==> src/rtl/b_cache_wr_seq_pkg.sv <==
// Shared definitions for the B-cache write sequencer and the B-cache din mapper.
// Holds the operation encodings, the mapper select codes, and the per-op
// sequence length, write window and pipeline depth.
package b_cache_wr_seq_pkg;

    typedef enum logic [2:0] {
        OP_PRD   = 3'd0,
        OP_NEW   = 3'd1,
        OP_UPD   = 3'd2,
        OP_XPOSE = 3'd3,
        OP_INV   = 3'd4,
        OP_CHI   = 3'd5
    } op_e;

    // Mapper select codes; the din mapper decodes the same values.
    localparam logic [3:0] Bca_IDLE  = 4'b0000;
    localparam logic [3:0] Bca_PRD   = 4'b1101;
    localparam logic [3:0] Bca_NEW   = 4'b1110;
    localparam logic [3:0] Bca_UPD   = 4'b1111;
    localparam logic [3:0] Bca_XPOSE = 4'b1001;
    localparam logic [3:0] Bca_INV   = 4'b1010;
    localparam logic [3:0] Bca_CHI   = 4'b1011;

    // Final sequence step and write window [WF, WL] per fixed-length op.
    // TRANSPOSE takes its final step and window end from the request length.
    localparam logic [3:0] LAST_PRD = 4'd5;
    localparam logic [3:0] LAST_NEW = 4'd6;
    localparam logic [3:0] LAST_UPD = 4'd7;
    localparam logic [3:0] LAST_INV = 4'd9;
    localparam logic [3:0] LAST_CHI = 4'd11;

    localparam logic [3:0] WF_PRD   = 4'd1;
    localparam logic [3:0] WF_NEW   = 4'd1;
    localparam logic [3:0] WF_UPD   = 4'd1;
    localparam logic [3:0] WF_XPOSE = 4'd1;
    localparam logic [3:0] WF_INV   = 4'd7;
    localparam logic [3:0] WF_CHI   = 4'd10;

    localparam logic [3:0] WL_PRD   = 4'd5;
    localparam logic [3:0] WL_NEW   = 4'd6;
    localparam logic [3:0] WL_UPD   = 4'd7;
    localparam logic [3:0] WL_INV   = 4'd9;
    localparam logic [3:0] WL_CHI   = 4'd11;

    // Cycles from a sequence step to its write strobe.
    localparam int D_STD   = 1;
    localparam int D_XPOSE = 2;
    localparam int D_MAX   = 2;

    typedef struct packed {
        logic       legal;
        logic [3:0] sel;
        logic [3:0] last;
        logic [3:0] wf;
        logic [3:0] wl;
    } op_cfg_t;

    function automatic op_cfg_t op_cfg(input logic [2:0] op);
        op_cfg_t c;
        c = '0;
        case (op)
            OP_PRD:   c = '{legal: 1'b1, sel: Bca_PRD,   last: LAST_PRD, wf: WF_PRD,   wl: WL_PRD};
            OP_NEW:   c = '{legal: 1'b1, sel: Bca_NEW,   last: LAST_NEW, wf: WF_NEW,   wl: WL_NEW};
            OP_UPD:   c = '{legal: 1'b1, sel: Bca_UPD,   last: LAST_UPD, wf: WF_UPD,   wl: WL_UPD};
            OP_XPOSE: c = '{legal: 1'b1, sel: Bca_XPOSE, last: 4'd0,     wf: WF_XPOSE, wl: 4'd0};
            OP_INV:   c = '{legal: 1'b1, sel: Bca_INV,   last: LAST_INV, wf: WF_INV,   wl: WL_INV};
            OP_CHI:   c = '{legal: 1'b1, sel: Bca_CHI,   last: LAST_CHI, wf: WF_CHI,   wl: WL_CHI};
            default:  c = '0;
        endcase
        return c;
    endfunction

endpackage

==> src/rtl/b_cache_wr_seq_delay_line.sv <==
// seq_delay_line: fixed-depth shift register with every stage exposed.
// Carries the write strobe/address/last flag from the sequencing stage to the
// B-cache write port; the parent picks the tap matching the op's latency.
// Ports:
//   clk    - clock
//   rst_n  - asynchronous active-low reset, clears every stage
//   din    - word entering stage 0
//   taps   - taps[i] is din delayed by i+1 cycles
module seq_delay_line #(
    parameter int W     = 1,
    parameter int DEPTH = 2
) (
    input  logic                      clk,
    input  logic                      rst_n,
    input  logic [W-1:0]              din,
    output logic [DEPTH-1:0][W-1:0]   taps
);

    always_ff @(posedge clk or negedge rst_n) begin
        if (!rst_n) begin
            taps <= '0;
        end else begin
            taps[0] <= din;
            for (int i = 1; i < DEPTH; i++) begin
                taps[i] <= taps[i-1];
            end
        end
    end

endmodule

==> src/rtl/b_cache_wr_seq.sv <==
// b_cache_wr_seq: write sequencer for the B-cache input path.
// Takes one operation request at a time, steps the din mapper through it via
// B_cache_in_sel/seq_cnt_out, issues TB-buffer reads for transposes, and
// produces the B-cache write strobe/address aligned with the mapper output.
//
// state | meaning
// IDLE  | ready for a request; select and step counter at 0
// RUN   | seq_cnt_out stepping 1..LAST, select holds the op code
// DRAIN | seq_cnt_out = 0, waiting D cycles for the last write to emerge
//
// Ports:
//   clk, sys_rst_n            - clock, asynchronous active-low reset
//   req_vld/req_rdy           - request handshake (req_rdy high only in IDLE)
//   req_op, req_base_addr,
//   req_src_addr, req_len     - request fields, latched at the handshake
//   B_cache_in_sel,
//   seq_cnt_out               - din mapper steering
//   tb_rd_en, tb_rd_addr      - TB-buffer read port (transpose only)
//   B_cache_wea, B_cache_addra- B-cache write port
//   done                      - pulse with the final write
//   err                       - pulse one cycle after an illegal request
module b_cache_wr_seq
    import b_cache_wr_seq_pkg::*;
#(
    parameter int SEQ_CNT_DW = 10,
    parameter int ADDR_W     = 8
) (
    input  logic                  clk,
    input  logic                  sys_rst_n,
    input  logic                  req_vld,
    input  logic [2:0]            req_op,
    input  logic [ADDR_W-1:0]     req_base_addr,
    input  logic [ADDR_W-1:0]     req_src_addr,
    input  logic [SEQ_CNT_DW-1:0] req_len,
    output logic                  req_rdy,
    output logic [3:0]            B_cache_in_sel,
    output logic [SEQ_CNT_DW-1:0] seq_cnt_out,
    output logic                  tb_rd_en,
    output logic [ADDR_W-1:0]     tb_rd_addr,
    output logic                  B_cache_wea,
    output logic [ADDR_W-1:0]     B_cache_addra,
    output logic                  done,
    output logic                  err
);

    typedef enum logic [1:0] {S_IDLE, S_RUN, S_DRAIN} state_e;

    localparam int DLW = ADDR_W + 2;

    state_e                state_q, state_d;
    logic [SEQ_CNT_DW-1:0] seq_q, seq_d;
    logic [3:0]            sel_q, sel_d;
    logic                  rd_en_q, rd_en_d;
    logic [ADDR_W-1:0]     rd_addr_q, rd_addr_d;
    logic                  err_q, err_d;
    logic [ADDR_W-1:0]     base_q, base_d;
    logic [SEQ_CNT_DW-1:0] wf_q, wf_d;
    logic [SEQ_CNT_DW-1:0] wl_q, wl_d;
    logic [SEQ_CNT_DW-1:0] last_q, last_d;
    logic                  deep_q, deep_d;
    logic [1:0]            drain_q, drain_d;

    op_cfg_t               cfg;
    logic                  is_xpose;

    always_ff @(posedge clk or negedge sys_rst_n) begin
        if (!sys_rst_n) begin
            state_q   <= S_IDLE;
            seq_q     <= '0;
            sel_q     <= Bca_IDLE;
            rd_en_q   <= 1'b0;
            rd_addr_q <= '0;
            err_q     <= 1'b0;
            base_q    <= '0;
            wf_q      <= '0;
            wl_q      <= '0;
            last_q    <= '0;
            deep_q    <= 1'b0;
            drain_q   <= '0;
        end else begin
            state_q   <= state_d;
            seq_q     <= seq_d;
            sel_q     <= sel_d;
            rd_en_q   <= rd_en_d;
            rd_addr_q <= rd_addr_d;
            err_q     <= err_d;
            base_q    <= base_d;
            wf_q      <= wf_d;
            wl_q      <= wl_d;
            last_q    <= last_d;
            deep_q    <= deep_d;
            drain_q   <= drain_d;
        end
    end

    always_comb begin
        state_d   = state_q;
        seq_d     = seq_q;
        sel_d     = sel_q;
        rd_en_d   = rd_en_q;
        rd_addr_d = rd_addr_q;
        err_d     = 1'b0;
        base_d    = base_q;
        wf_d      = wf_q;
        wl_d      = wl_q;
        last_d    = last_q;
        deep_d    = deep_q;
        drain_d   = drain_q;
        cfg       = op_cfg(req_op);
        is_xpose  = (req_op == OP_XPOSE);

        case (state_q)
            S_IDLE: begin
                seq_d   = '0;
                sel_d   = Bca_IDLE;
                rd_en_d = 1'b0;
                if (req_vld) begin
                    // A zero-length transpose has nothing to write, so it is
                    // rejected the same way as an unknown opcode.
                    if (!cfg.legal || (is_xpose && req_len == '0)) begin
                        err_d = 1'b1;
                    end else begin
                        state_d   = S_RUN;
                        seq_d     = SEQ_CNT_DW'(1);
                        sel_d     = cfg.sel;
                        base_d    = req_base_addr;
                        wf_d      = SEQ_CNT_DW'(cfg.wf);
                        wl_d      = is_xpose ? req_len : SEQ_CNT_DW'(cfg.wl);
                        last_d    = is_xpose ? req_len : SEQ_CNT_DW'(cfg.last);
                        deep_d    = is_xpose;
                        rd_en_d   = is_xpose;
                        rd_addr_d = req_src_addr;
                    end
                end
            end
            S_RUN: begin
                if (seq_q == last_q) begin
                    state_d   = S_DRAIN;
                    seq_d     = '0;
                    rd_en_d   = 1'b0;
                    rd_addr_d = '0;
                    drain_d   = deep_q ? 2'(D_XPOSE - 1) : 2'(D_STD - 1);
                end else begin
                    seq_d     = seq_q + SEQ_CNT_DW'(1);
                    rd_addr_d = rd_addr_q + ADDR_W'(1);
                end
            end
            S_DRAIN: begin
                if (drain_q == '0) begin
                    state_d = S_IDLE;
                    sel_d   = Bca_IDLE;
                end else begin
                    drain_d = drain_q - 2'd1;
                end
            end
            default: state_d = S_IDLE;
        endcase
    end

    // Write stage: derived from the registered step, then delayed by D.
    logic                  wea_s;
    logic                  last_s;
    logic [SEQ_CNT_DW-1:0] off_s;
    logic [ADDR_W-1:0]     addr_s;
    logic [D_MAX-1:0][DLW-1:0] taps;
    logic [DLW-1:0]        tap_sel;

    always_comb begin
        wea_s  = (state_q == S_RUN) && (seq_q >= wf_q) && (seq_q <= wl_q);
        last_s = (state_q == S_RUN) && (seq_q == last_q);
        off_s  = seq_q - wf_q;
        addr_s = wea_s ? (base_q + ADDR_W'(off_s)) : '0;
    end

    seq_delay_line #(
        .W     (DLW),
        .DEPTH (D_MAX)
    ) u_delay (
        .clk   (clk),
        .rst_n (sys_rst_n),
        .din   ({wea_s, last_s, addr_s}),
        .taps  (taps)
    );

    assign tap_sel = deep_q ? taps[D_XPOSE-1] : taps[D_STD-1];

    assign req_rdy        = (state_q == S_IDLE);
    assign B_cache_in_sel = sel_q;
    assign seq_cnt_out    = seq_q;
    assign tb_rd_en       = rd_en_q;
    assign tb_rd_addr     = rd_addr_q;
    assign err            = err_q;
    assign B_cache_wea    = tap_sel[DLW-1];
    assign done           = tap_sel[DLW-2];
    assign B_cache_addra  = tap_sel[ADDR_W-1:0];

endmodule

==> config.mk <==
export PLATFORM = asap7
export DESIGN_NAME = b_cache_wr_seq
export DESIGN_NICKNAME = d
export VERILOG_FILES = /design/src/rtl/b_cache_wr_seq_pkg.sv /design/src/rtl/b_cache_wr_seq_delay_line.sv /design/src/rtl/b_cache_wr_seq.sv
export SDC_FILE = /design/constraint.sdc
export NUM_CORES = 1
export LEC_CHECK = 0
export ABC_AREA = 1
export BUFFER_PORTS_ARGS = -buffer_cell BUFx2_ASAP7_75t_R
export CAP_MARGIN = 20
export CORE_AREA = 2 2 13.3 13.5
export CORNER = TC
export CTS_CLUSTER_SIZE = 16
export DETAILED_ROUTE_END_ITERATION = 16
export DIE_AREA = 0 0 15.3 15.5
export PLACE_DENSITY = 0.84
export SETUP_SLACK_MARGIN = 5.0
export SYNTH_ARGS = -nofsm -noshare
export SYNTH_HDL_FRONTEND = slang
export SYNTH_SLANG_ARGS = --single-unit
==> constraint.sdc <==
# times in ps, capacitances in fF
create_clock -name clk -period 310 [get_ports clk]
set_input_delay 62 -clock clk [delete_from_list [all_inputs] [get_ports clk]]
set_output_delay 62 -clock clk [all_outputs]
set_load 1 [all_outputs]
[Word level (Yosys, flattened, before mapping)]
Cells that the tools add are included.
Storage, ports and cells
  memory bits (read-only): 0
  bits of input ports: 32
  memories: 0
  word-level logic and storage cells: 87
  flip-flop bits (word level): 81
  latch bits: 0
  output and inout port bits: 35
  bits in writable memories: 0
Cells by class
  mux-type cells: 33
  bitwise gates (word level): 1
  div/mod/pow operators: 0
  add/sub/neg operators: 5
  order comparisons: 2
  equality and inequality tests: 13
  $mul: 0
  shifts and indexed selects: 0
  reductions and logical operators: 19
Operator list (count)
  $pmux 17 s6: 1
  $mux 10: 4
  $mux 8: 4
  $pmux 10 s2: 1
  $pmux 8 s2: 1
  $mux 2: 6
  $mux 4: 3
  $add 10x1->10 const B: 1
  $eq 10x10->1: 1
  $ge 10x4->1: 1
  $le 10x10->1: 1
  $logic_not 10->1: 1
  $ne 2x2->1 const B: 5
  $mux 1: 9
  $reduce_and 3->1: 3
  $add 8x1->8 const B: 1
  $add 8x8->8: 1
  $pmux 4 s2: 1
  $sub 8x4->8: 1
  $eq 3x2->1 const B: 2
  $eq 3x3->1 const B: 2
  $pmux 2 s3: 1
  $reduce_bool 2->1: 3
  $logic_and 1x1->1: 4
  13 further kinds: 15

[Logic depth before layout (Yosys ltp)]
Gate-level depths: netlist of the first run.
  depth after elaboration: 7
  mapped depth: 12
  depth with buffers taken out: 11

[By module]
A second synthesis of the first run with hierarchy kept.
Unflattened totals
  cell total of the unflattened synthesis: 495
  area, all modules: 68.774 µm²
By module, submodules not included
  b_cache_wr_seq: area each 59.691 µm², instances 1, cells each 454, seq. area each 19.333 µm²
  seq_delay_line: area each 9.083 µm², instances 1, cells each 41, seq. area each 7.582 µm²

[Worst setup path before layout of the first run]
OpenSTA, ideal clock, no wires.
  kind: register -> register
  from: register seq_q[1], in the netlist seq_cnt_out[1]
  to: register u_delay.taps[4] (netlist name)
  data arrival time: 326.9 ps
  clock period less this slack: 352.4 ps
  required time: 284.5 ps
  slack: -42.4 ps
  cell stages (with the launch flop): 8
  path through: DFFASRHQNx1 > FAx1 > FAx1 > INVx1 > AND3x1 > OR2x2 > XNOR2x2 > NOR2x1
Between the ends
  cells in the longest elaborated chain, start to end: 4
  elaborated cells on any way between the ends: 7
  those cells by class: 2 x add/sub; 2 x order compare; 1 x mux; 2 x reduce/logical
RTL lines
  from (decl): line b_cache_wr_seq.sv:51  | logic [SEQ_CNT_DW-1:0] seq_q, seq_d;
  from (signal assigned): line b_cache_wr_seq.sv:82  | seq_q <= seq_d;
  branches (longest 3 deep; another with $sub 8x4->8)
  $mux 8 *: line b_cache_wr_seq.sv:172  | addr_s = wea_s ? (base_q + ADDR_W'(off_s)) : '0;
  named net addr_s[4]: line b_cache_wr_seq.sv:164  | logic [ADDR_W-1:0] addr_s;
  to (signal, indexed assignment): line b_cache_wr_seq_delay_line.sv:25  | taps[i] <= taps[i-1];
  to (decl): line b_cache_wr_seq_delay_line.sv:16  | output logic [DEPTH-1:0][W-1:0] taps
Mark *: on every way through the listed nets, which the timed path passes.
A chain may end at the register's enable or synchronous reset.

[Worst setup path in the final report of the first run]
  from: register wf_q[1]
  to: register u_delay.taps[6] (netlist name)
Between the ends
  cells in the longest elaborated chain, start to end: 4
  elaborated cells on any way between the ends: 6
  those cells by class: 2 x add/sub; 1 x order compare; 1 x mux; 2 x reduce/logical
RTL lines
  from (decl): line b_cache_wr_seq.sv:57  | logic [SEQ_CNT_DW-1:0] wf_q, wf_d;
  from (signal assigned): line b_cache_wr_seq.sv:88  | wf_q <= wf_d;
  branches (longest 3 deep; another with $sub 8x4->8)
  $mux 8 *: line b_cache_wr_seq.sv:172
  named net addr_s[6]: line b_cache_wr_seq.sv:164
Marked as above.

==> metrics.yaml, run 1 <==
status:
  status: "complete, but fails checks"
  violations: "negative setup slack"
routing:
  post_drt_wl_per_cell_um: 1.72
  wl_m3_um: 639
  drc_errors: 0
  viasPerCell: 6.23
  m2_length_um: 450
  drt_iter0_markers: 105
  wl_m4_um: 136
  routed_wirelength_um: 1270
  ant_nets: 0
  firstDrtPassIters: 4
  vias: 4611
cts:
  hold_buffers: 0
  clkSinkCount: 71
  clkLatencyLatePin_ps: 63
  clockRootBuffer: "BUFx4"
  clkTransAtPathRegs_ps: 22
  cts_tree: "done"
  cts_inserted_buffers: 9
  htree_levels: 3
  clock_path_buffers: 2
critical_path:
  crit_type: "reg -> reg"
  cp-start-kind: "register"
  cp.arrival_ps: 366
  crit_fanout: 3
  path_cells: "INVx2 -> FAx1 -> BUFx3 -> FAx1 -> INVx1 -> AND3x1 -> OR2x2 -> AOI21x1 -> OAI21x1 -> NAND2x1 -> NOR2x2"
  slowest_delay_ps: 68
  cp-end-kind: "register"
  cp_common_cell: "FAx1"
  required_ps: 355
  cp_slowest_cell: "DFFASRHQNx1"
layout:
  final_cells: 740
  area.growth.synth_to_final_pct: 22.9
  layout-drive-gt1-share_pct: 32.5
  diodes: 0
  nNetsFinal: 688
placed_design:
  globalplace.congestion: 0.590
  io_buffers: 66
  detailed_place_hpwl_um: 1050
  post-place-ws_ps: -48.0
  dp.cells: 716
yosys:
  yosysSeqAreaShare_pct: 40.9
  yosys_warnings: 1
  yosys.area.top_type_share_pct: 40.9
  yosys-top-cells-area: "DFFASRHQNx1 41%, OAI21x1 6.9%, NAND2x1 6.5%"
  postSynthCellCount: 473
  synth_top_area_cell: "DFFASRHQNx1"
  ys_seq_elements: 71
  syn_avg_cell_area_sq_um: 0.139
  syn-cell-area_sq_um: 65.8
  ys_types: 38
timing:
  slew_headroom_pct: 65.3
  slew_violations: 0
  timing.hold.ws_ps: 14.2
  finClkSkew_ps: 4.53
  clock.fmax_mhz: 3120
  hold_violations: 0
  worst_slew_pin_slew_ps: 111
  setup_ws_ps: -10.8
  finalCritPeriodShare_pct: 103
  rsz0062_at_grt: "yes"
  period_needed_ps: 321
  tns_ps: -16.4
  setup_viol: 2
global_routing:
  grtUsagem2_pct: 14.3
  grt_max_degree: 26
  grt_pass1_wl_um: 2060
  use_m4_pct: 2.82
  use_m3_pct: 13.6
  busiest_layer: "M2"
  grt_pass1_vias: 4319
  grt_usage_pct: 6.67
  grt_remaining_overflow: 0
die:
  ios: 67
  coreArea_sq_um: 127
  dieWidth_um: 15.3
  std_cell_rows: 42
  die_area_sq_um: 237
  die_h_um: 15.5
  initial_core_util_pct: 51.6
pwr:
  combinationalPowerShare_pct: 7.1
  p_sw_mw: 0.112
  p_total_mw: 0.401
  p_int_mw: 0.289
  p_leak_nw: 77.8
  seqPwrFrac_pct: 46.7
  netSwitchingFraction_pct: 28.0
  ir_worst_vdd_v: 0.00291
  clockPowerShare_pct: 46.2
  p_per_area_mw_per_mm2: 4960
job:
  cap_viol_max_count: 0
worst_hold_path:
  min_path_type: "in -> async"
[through the flow]
step	area, sq um	utilization [%]
after floorplan	68.8	-
after global placement	78.2	61.4
after detailed placement	78.2	61.4
after CTS	80.4	63.1
after global routing	80.8	63.5
final	80.8	63.5
[final timing paths]
path                                  from                to  slack (ps)  depth (start not counted)
max reg2reg                        wf_q[1]   u_delay.taps[6]         -11                         11
max in group asynchronous        sys_rst_n           wl_q[4]         217                          2
min                              sys_rst_n  u_delay.taps[14]          14                          1
min reg2reg                u_delay.taps[9]  u_delay.taps[19]          45                          1
max                                wf_q[1]   u_delay.taps[6]         -11                         11
min in group clk                req_len[6]           wl_q[6]          15                          3
[placed cells by master (no fill, tap or decap), types with 2 or more instances in the layout]
cell type / n
INVx1: 75
DFFASRHQNx1: 71
TIEHIx1: 71
BUFx2: 67
NAND2x1: 50
NOR2x1: 40
BUFx3: 40
OAI21x1: 39
AO21x1: 35
XOR2x2: 26
AOI21x1: 23
OA21x2: 21
AND2x2: 13
XNOR2x2: 11
AND3x1: 10
BUFx4: 9
NAND3x1: 6
AO32x1: 6
BUFx6f: 5
FAx1: 4
AO22x1: 3
NAND2x2: 3
NOR3x1: 3
INVx4: 2
INVx2: 2
MAJx2: 2
NOR2x2: 2
INVx3: 2
OR2x2: 2
OR3x1: 2
BUFx8: 2
[power groups by stage]
stage / combinational, mW / sequential [mW] / clock, mW
6_report: 0.0286 / 0.187 / 0.185
3_3_place_gp: 0.0281 / 0.193 / 0
4_1_cts: 0.0284 / 0.187 / 0.187
3_5_place_dp: 0.0284 / 0.193 / 0
5_1_grt: 0.0306 / 0.187 / 0.196
2_1_floorplan: 0.0124 / 0.193 / 0
[Yosys cell counts, drive strengths merged]
master	n
AND2	13
AND3	10
AND4	1
AO21	35
AO22	4
AO221	1
AO32	6
AOI21	23
AOI22	1
BUF	14
DFFASRHQN	71
FA	4
INV	80
MAJ	2
NAND2	52
NAND3	6
NOR2	42
NOR3	3
OA21	21
OA211	1
OAI21	39
OAI22	1
OR2	2
OR3	2
TIEHI	1
XNOR2	12
XOR2	26
[sequential cells by signal, indices dropped and copies added, names as in the netlist]
name            flops
u_delay.taps       20
seq_cnt_out        10
wl_q               10
base_q              8
tb_rd_addr          8
B_cache_in_sel      4
wf_q                4
drain_q             2
state_q             2
deep_q              1
err                 1
tb_rd_en            1
[cell type report]
type	instances	area, sq um
fillers	661	46.6
multi-input cells	308	33.9
flip-flops and latches	71	26.9
repair buffers	111	9.04
inverters	80	3.67
tie cells	71	3.11
well taps	84	2.45
clock buffers	13	1.55
clock inverters	2	0.160
[per-layer routing]
layer	share of wire [%]	up-vias
M5	3.5	0
M7	0	-
M4	11	58
M1	-	1782
M6	0	0
M2	35	2486
M3	50	285
[logic make-up (layout without fill, tap and decap cells)]
family	after synthesis	after routing	synth area share, %
AO/OA/AOI/OAI	132	132	21.6
AND/OR/NAND/NOR	131	132	18.9
buffers and inverters	94	206	7.54
flip-flops	71	71	40.9
XOR/XNOR	38	38	9.29
adder cells (fa/ha/maj)	6	6	1.64
other	1	71	0.0665
[critical path, delay by kind of cell (launching register included)]
family                   cells  cell delay, ps
AO/OA/AOI/OAI                2              27
adder cells (fa/ha/maj)      2              71
buffers and inverters        3              59
flip-flops                   1              68
AND/OR/NAND/NOR              4              78
[what timing repair did]
action                     in CTS  in global routing
setup buffers                   5                  3
setup endpoints to repair      15                 18
gates cloned                    0                  1
pin swaps                       5                  8
gates resized for setup         2                  2
No activity file was read; power rests on OpenSTA's default activity.
==> run 2, diff against run 1 <==
Settings changed: CORE_AREA 2 2 13.3 13.5 to 1 1 12.3 12.5, DIE_AREA 0 0 15.3 15.5 to 0 0 13.3 13.5.
==> run 2 against run 1 <==
  * The run still ends with negative setup slack unresolved
  * Clock power up 6%
  * Maximum frequency down 0.52%
  * Critical path depth unchanged
  * Flip-flop and latch count unchanged
  * Sequential share of layout area down 0.13 points
  * Setup slack worse by 1.7 ps
  * First-iteration DRC count up 30%
  * Hold slack worse by 8.9 ps
  * Clock skew about the same
  * Non-clock buffer count up 1
  * Combinational power about the same
==> metrics.yaml, run 2 (same netlist as run 1, synthesis figures left out) <==
cts:
  cts_inserted_buffers: 9
  clkTransAtPathRegs_ps: 24
  cts_tree: "done"
  clkSinkCount: 71
  clockRootBuffer: "BUFx4"
  htree_levels: 3
  clock_path_buffers: 2
  hold_buffers: 0
  clkLatencyLatePin_ps: 63
die:
  die_h_um: 13.5
  die_area_sq_um: 180
  dieWidth_um: 13.3
  coreArea_sq_um: 127
  std_cell_rows: 42
  ios: 67
  initial_core_util_pct: 51.6
critical_path:
  rr_startpoint: "wf_q[1]"
  path_delay_family: "simple AND/OR/NAND/NOR gates"
  cp-start-kind: "register"
  cp_slowest_cell: "DFFASRHQNx1"
  crit_start: "wf_q[1]"
  path_cells: "INVx2 -> FAx1 -> BUFx3 -> FAx1 -> INVx1 -> AND3x1 -> OR2x2 -> AOI21x1 -> OAI21x1 -> NAND2x1 -> NOR2x2"
  cp-end-kind: "register"
  required_ps: 356
  cp_common_cell: "FAx1"
  crit_fanout: 3
  slowest_delay_ps: 68
  cp.depth: 11
  reg2reg_depth: 11
  cp.arrival_ps: 368
  crit_type: "reg -> reg"
  path_buf_inv: 3
global_routing:
  grt_pass1_wl_um: 1990
  grt_remaining_overflow: 0
  grt_usage_pct: 8.59
  grt_pass1_vias: 4365
  grt_max_degree: 34
layout:
  final_cell_mix: "74 x INVx1, 71 x DFFASRHQNx1, 71 x TIEHIx1, 67 x BUFx2, 50 x NAND2x1"
  nNetsFinal: 690
  final_common_cell: "INVx1"
  regMostFlops: "u_delay.taps"
  layout-drive-gt1-share_pct: 32.9
  num-fill-cells: 611
  area.growth.synth_to_final_pct: 23.4
  diodes: 0
  largest_register_ffs: 20
  finalCoreUtilization_pct: 63.7
pwr:
  p_leak_nw: 78.5
  p_int_mw: 0.294
  p_sw_mw: 0.118
  ir_worst_vdd_v: 0.00325
  combinationalPowerShare_pct: 6.9
  seqPwrFrac_pct: 45.5
  p_per_area_mw_per_mm2: 5070
  netSwitchingFraction_pct: 28.7
  clockPowerShare_pct: 47.6
routing:
  ant_nets: 0
  vias: 4576
  drt_iter0_markers: 136
  drc_errors: 0
  firstDrtPassIters: 4
  viasPerCell: 6.16
  routed_wirelength_um: 1230
  post_drt_wl_per_cell_um: 1.65
worst_hold_path:
  min_path_type: "in -> async"
timing:
  finalCritPeriodShare_pct: 104
  period_needed_ps: 323
  slew_headroom_pct: 70.0
  hold_violations: 0
  finClkSkew_ps: 4.56
  worst_slew_pin_slew_ps: 96.1
  setup_viol: 2
  slew_violations: 0
  tns_ps: -20.0
  clock.fmax_mhz: 3100
  setup_ws_ps: -12.5
  rsz0062_at_grt: "yes"
placed_design:
  io_buffers: 66
  detailed_place_hpwl_um: 985
  globalplace.congestion: 0.564
status:
  violations: "negative setup slack"
  status: "complete, but fails checks"
job:
  cap_viol_max_count: 0
[run 2: cell types whose count changed in the layout (fill, tap and decap cells not counted), sizes merged]
| cell | change |
|---|---|
| BUF | +1 |
| INV | +2 |
[run 2: final cells by class]
class	instances	area [sq um]	share of cell area (%)
clock buffer	13	1.57	1.94
clock inverter	3	0.277	0.341
inverter	80	3.72	4.58
multi-input combinational	308	33.9	41.8
sequential	71	26.9	33.2
tap	84	2.45	3.02
tie	71	3.11	3.83
timing repair buffer	112	9.07	11.2
timing repair inverter	1	0.0875	0.108
[run 2: stage by stage]
| stage | hold slack [ps] | worst slack, ps | instance area [sq um] | instances | power, mW |
|---|---|---|---|---|---|
| floorplan | 40.8 | -42.4 | 68.8 | 543 | 0.206 |
| global placement | 49.1 | -38.7 | 78.0 | 715 | 0.221 |
| detailed placement | 49.2 | -49.0 | 78.0 | 715 | 0.221 |
| CTS | 5.44 | -9.25 | 80.6 | 738 | 0.413 |
| global route | 4.38 | -25.7 | 81.1 | 743 | 0.423 |
| finish | 5.38 | -12.5 | 81.1 | 743 | 0.412 |
[run 2: final timing paths]
path	slack, ps	end
max	-13	u_delay.taps[6]
min	5	u_delay.taps[14]
max reg2reg	-13	u_delay.taps[6]
min reg2reg	48	u_delay.taps[13]
max in group asynchronous	221	wl_q[0]
min in group clk	16	wl_q[6]
[run 2: power by group through the flow]
stage / Clock (mW) / Sequential (mW) / Combinational, mW
2_1_floorplan: 0 / 0.193 / 0.0124
3_3_place_gp: 0 / 0.193 / 0.0278
3_5_place_dp: 0 / 0.193 / 0.0282
4_1_cts: 0.198 / 0.187 / 0.0282
5_1_grt: 0.206 / 0.187 / 0.0304
6_report: 0.196 / 0.187 / 0.0284
[run 2: worst register-to-register path, stage by stage (launching register included)]
cell,delay [ps]
DFFASRHQNx1,68
INVx2,16
FAx1,50
BUFx3,29
FAx1,22
INVx1,14
AND3x1,29
OR2x2,25
AOI21x1,11
OAI21x1,16
NAND2x1,15
NOR2x2,11
[run 2: what timing repair did]
item                       CTS  global route
setup buffers                7             4
pin swaps                    5             9
setup endpoints to repair   15            22
resized for setup            3             3
cloned                       0             2
[run 2: routing by layer]
layer / up-vias / track usage, % / routed length, um
M7: - / 0 / 0
M6: 0 / 0 / 0
M5: 0 / 3.02 / 46
M4: 48 / 2.36 / 118
M3: 261 / 18.4 / 644
M2: 2480 / 18.2 / 415
M1: 1787 / - / -
==> run 3, diff against run 2 <==
Settings changed: CORE_AREA 1 1 12.3 12.5 to 1 1 12.6 12.8, DIE_AREA 0 0 13.3 13.5 to 0 0 13.6 13.8, PLACE_DENSITY 0.84 to 0.81.
==> run 3 against run 2 <==
  * The flow still finishes with violations (negative setup slack)
  * Clock power fell by 10%
  * Die area rose by 4.5%
  * Cell count rose by 0.81%
  * Flip-flop and latch count did not move
  * Sequential share of layout area fell by 0.33 points
  * First-iteration DRC count fell by 38%
  * Global-route usage fell by 0.13 points
  * Critical path depth fell by 1
  * Utilization fell by 2.6 points
  * Maximum frequency rose by 1.1%
  * Combinational power barely moved
  * Largest cell class unchanged
==> metrics.yaml, run 3 (same netlist as run 1, synthesis figures left out) <==
global_routing:
  grt_usage_pct: 8.46
  grt_pass1_wl_um: 2040
  grt_pass1_vias: 4506
  grt_max_degree: 72
  grt_remaining_overflow: 0
critical_path:
  crit_fanout: 3
  cp_slowest_cell: "DFFASRHQNx1"
  rr_startpoint: "wf_q[2]"
  path_cells: "INVx2 -> FAx1 -> BUFx3 -> XOR2x2 -> AND3x1 -> OR2x2 -> AOI21x1 -> OAI21x1 -> NAND2x1 -> NOR2x2"
  endpoint: "u_delay.taps[6]"
  timing.rr.end: "u_delay.taps[6]"
  path_buf_inv: 2
  cp.arrival_ps: 365
  path_delay_family: "simple AND/OR/NAND/NOR gates"
  cp-start-kind: "register"
  required_ps: 356
  crit_start: "wf_q[2]"
  slowest_delay_ps: 67
  crit_type: "reg -> reg"
  cp.depth: 10
  reg2reg_depth: 10
  r2r_slack_ps: -9
  cp-end-kind: "register"
pwr:
  p_leak_nw: 80.5
  combinationalPowerShare_pct: 7.2
  ir_worst_vdd_v: 0.00222
  seqPwrFrac_pct: 47.8
  p_sw_mw: 0.118
  p_per_area_mw_per_mm2: 4780
  netSwitchingFraction_pct: 30.1
  p_int_mw: 0.274
  clockPowerShare_pct: 45.0
cts:
  clkLatencyLatePin_ps: 64
  cts_tree: "done"
  clockRootBuffer: "BUFx4"
  clock_path_buffers: 2
  htree_levels: 3
  cts_inserted_buffers: 9
  clkSinkCount: 71
  clkTransAtPathRegs_ps: 24
placed_design:
  io_buffers: 66
  post-place-ws_ps: -46.8
  detailed_place_hpwl_um: 1000
  globalplace.congestion: 0.543
  dp.cells: 716
routing:
  routed_wirelength_um: 1280
  vias: 4721
  ant_nets: 0
  drt_iter0_markers: 84
  firstDrtPassIters: 4
  post_drt_wl_per_cell_um: 1.71
  viasPerCell: 6.30
  drc_errors: 0
die:
  dieWidth_um: 13.6
  ios: 67
  die_area_sq_um: 188
  std_cell_rows: 43
  coreArea_sq_um: 134
  initial_core_util_pct: 49.0
  die_h_um: 13.8
timing:
  slew_headroom_pct: 57.2
  hold_violations: 0
  timing.hold.ws_ps: 15.9
  rsz0062_at_grt: "yes"
  finalCritPeriodShare_pct: 103
  slew_violations: 0
  clock.fmax_mhz: 3140
  setup_ws_ps: -8.95
  finClkSkew_ps: 4.75
  period_needed_ps: 319
  worst_slew_pin_slew_ps: 137
  setup_viol: 3
  tns_ps: -15.3
worst_hold_path:
  min_path_type: "in -> reg"
layout:
  regMostFlops: "u_delay.taps"
  final_common_cell: "INVx1"
  final_cell_mix: "73 x INVx1, 71 x DFFASRHQNx1, 71 x TIEHIx1, 58 x BUFx2, 55 x BUFx3"
  final_cells: 749
  nNetsFinal: 694
  layout-drive-gt1-share_pct: 34.4
  diodes: 0
  area.growth.synth_to_final_pct: 24.6
  finalCoreUtilization_pct: 61.1
  largest_register_ffs: 20
status:
  status: "complete, but fails checks"
  violations: "negative setup slack"
job:
  cap_viol_max_count: 0
==> run 3: cell count changes in the layout (fill, tap and decap cells not counted), sizes merged <==
cell | previous run | this run
BUF | 125 | 128
INV | 84 | 85
==> run 3: cell type report <==
| cell class | instances | area [sq um] |
|---|---|---|
| clock inverters | 4 | 0.350 |
| clock buffers | 12 | 1.27 |
| fillers | 683 | 52.2 |
| repair buffers | 116 | 9.62 |
| multi-input cells | 308 | 34.4 |
| well taps | 86 | 2.51 |
| repair inverters | 1 | 0.0875 |
| flip-flops and latches | 71 | 26.9 |
| tie cells | 71 | 3.11 |
| inverters | 80 | 3.73 |
==> run 3: routing by layer <==
layer	part of all wire, %	global-route usage (%)	wire, um
M2	36	18.1	457
M3	52	17.3	661
M4	8.2	2.29	105
M5	4.2	3.80	54
M6	0	0	0
M7	0	0	0
==> run 3: power groups by stage <==
stage               logic [mW]  clock network, mW  registers (mW)
finish                  0.0281              0.176           0.187
global route            0.0302              0.188           0.187
CTS                     0.0280              0.179           0.187
detailed placement      0.0279                  0           0.193
global placement        0.0276                  0           0.193
floorplan               0.0124                  0           0.193
==> run 3: timing repair <==
| action | CTS | global route |
|---|---|---|
| gates cloned | 0 | 4 |
| setup buffers | 7 | 6 |
| setup endpoints to repair | 17 | 23 |
| hold buffers | 0 | 0 |
| resized for setup | 5 | 20 |
| pin swaps | 5 | 20 |
==> run 3: through the flow <==
| step | power, mW | area (sq um) |
|---|---|---|
| 4_1_cts | 0.394 | 80.5 |
| 6_report | 0.392 | 81.9 |
| 3_3_place_gp | 0.221 | 78.1 |
| 2_1_floorplan | 0.206 | 68.8 |
| 3_5_place_dp | 0.221 | 78.1 |
| 5_1_grt | 0.406 | 81.9 |
==> run 3: worst register-to-register path, stage delays in order, from the launching register on <==
cell,delay [ps]
DFFASRHQNx1,67
INVx2,16
FAx1,52
BUFx3,26
XOR2x2,36
AND3x1,29
OR2x2,24
AOI21x1,11
OAI21x1,15
NAND2x1,15
NOR2x2,10
==> run 3: worst min-delay path by stage <==
stage / cells after the start / start / slack [ps] / to
final: 3 / req_len[8] / 16 / wl_q[8]
after global routing: 3 / req_len[8] / 12 / wl_q[8]
after CTS: 3 / req_len[8] / 14 / wl_q[8]
after detailed placement: 1 / u_delay.taps[4] / 50 / u_delay.taps[14]
after global placement: 1 / u_delay.taps[9] / 49 / u_delay.taps[19]
after floorplan: 0 / sys_rst_n / 41 / B_cache_in_sel[0]
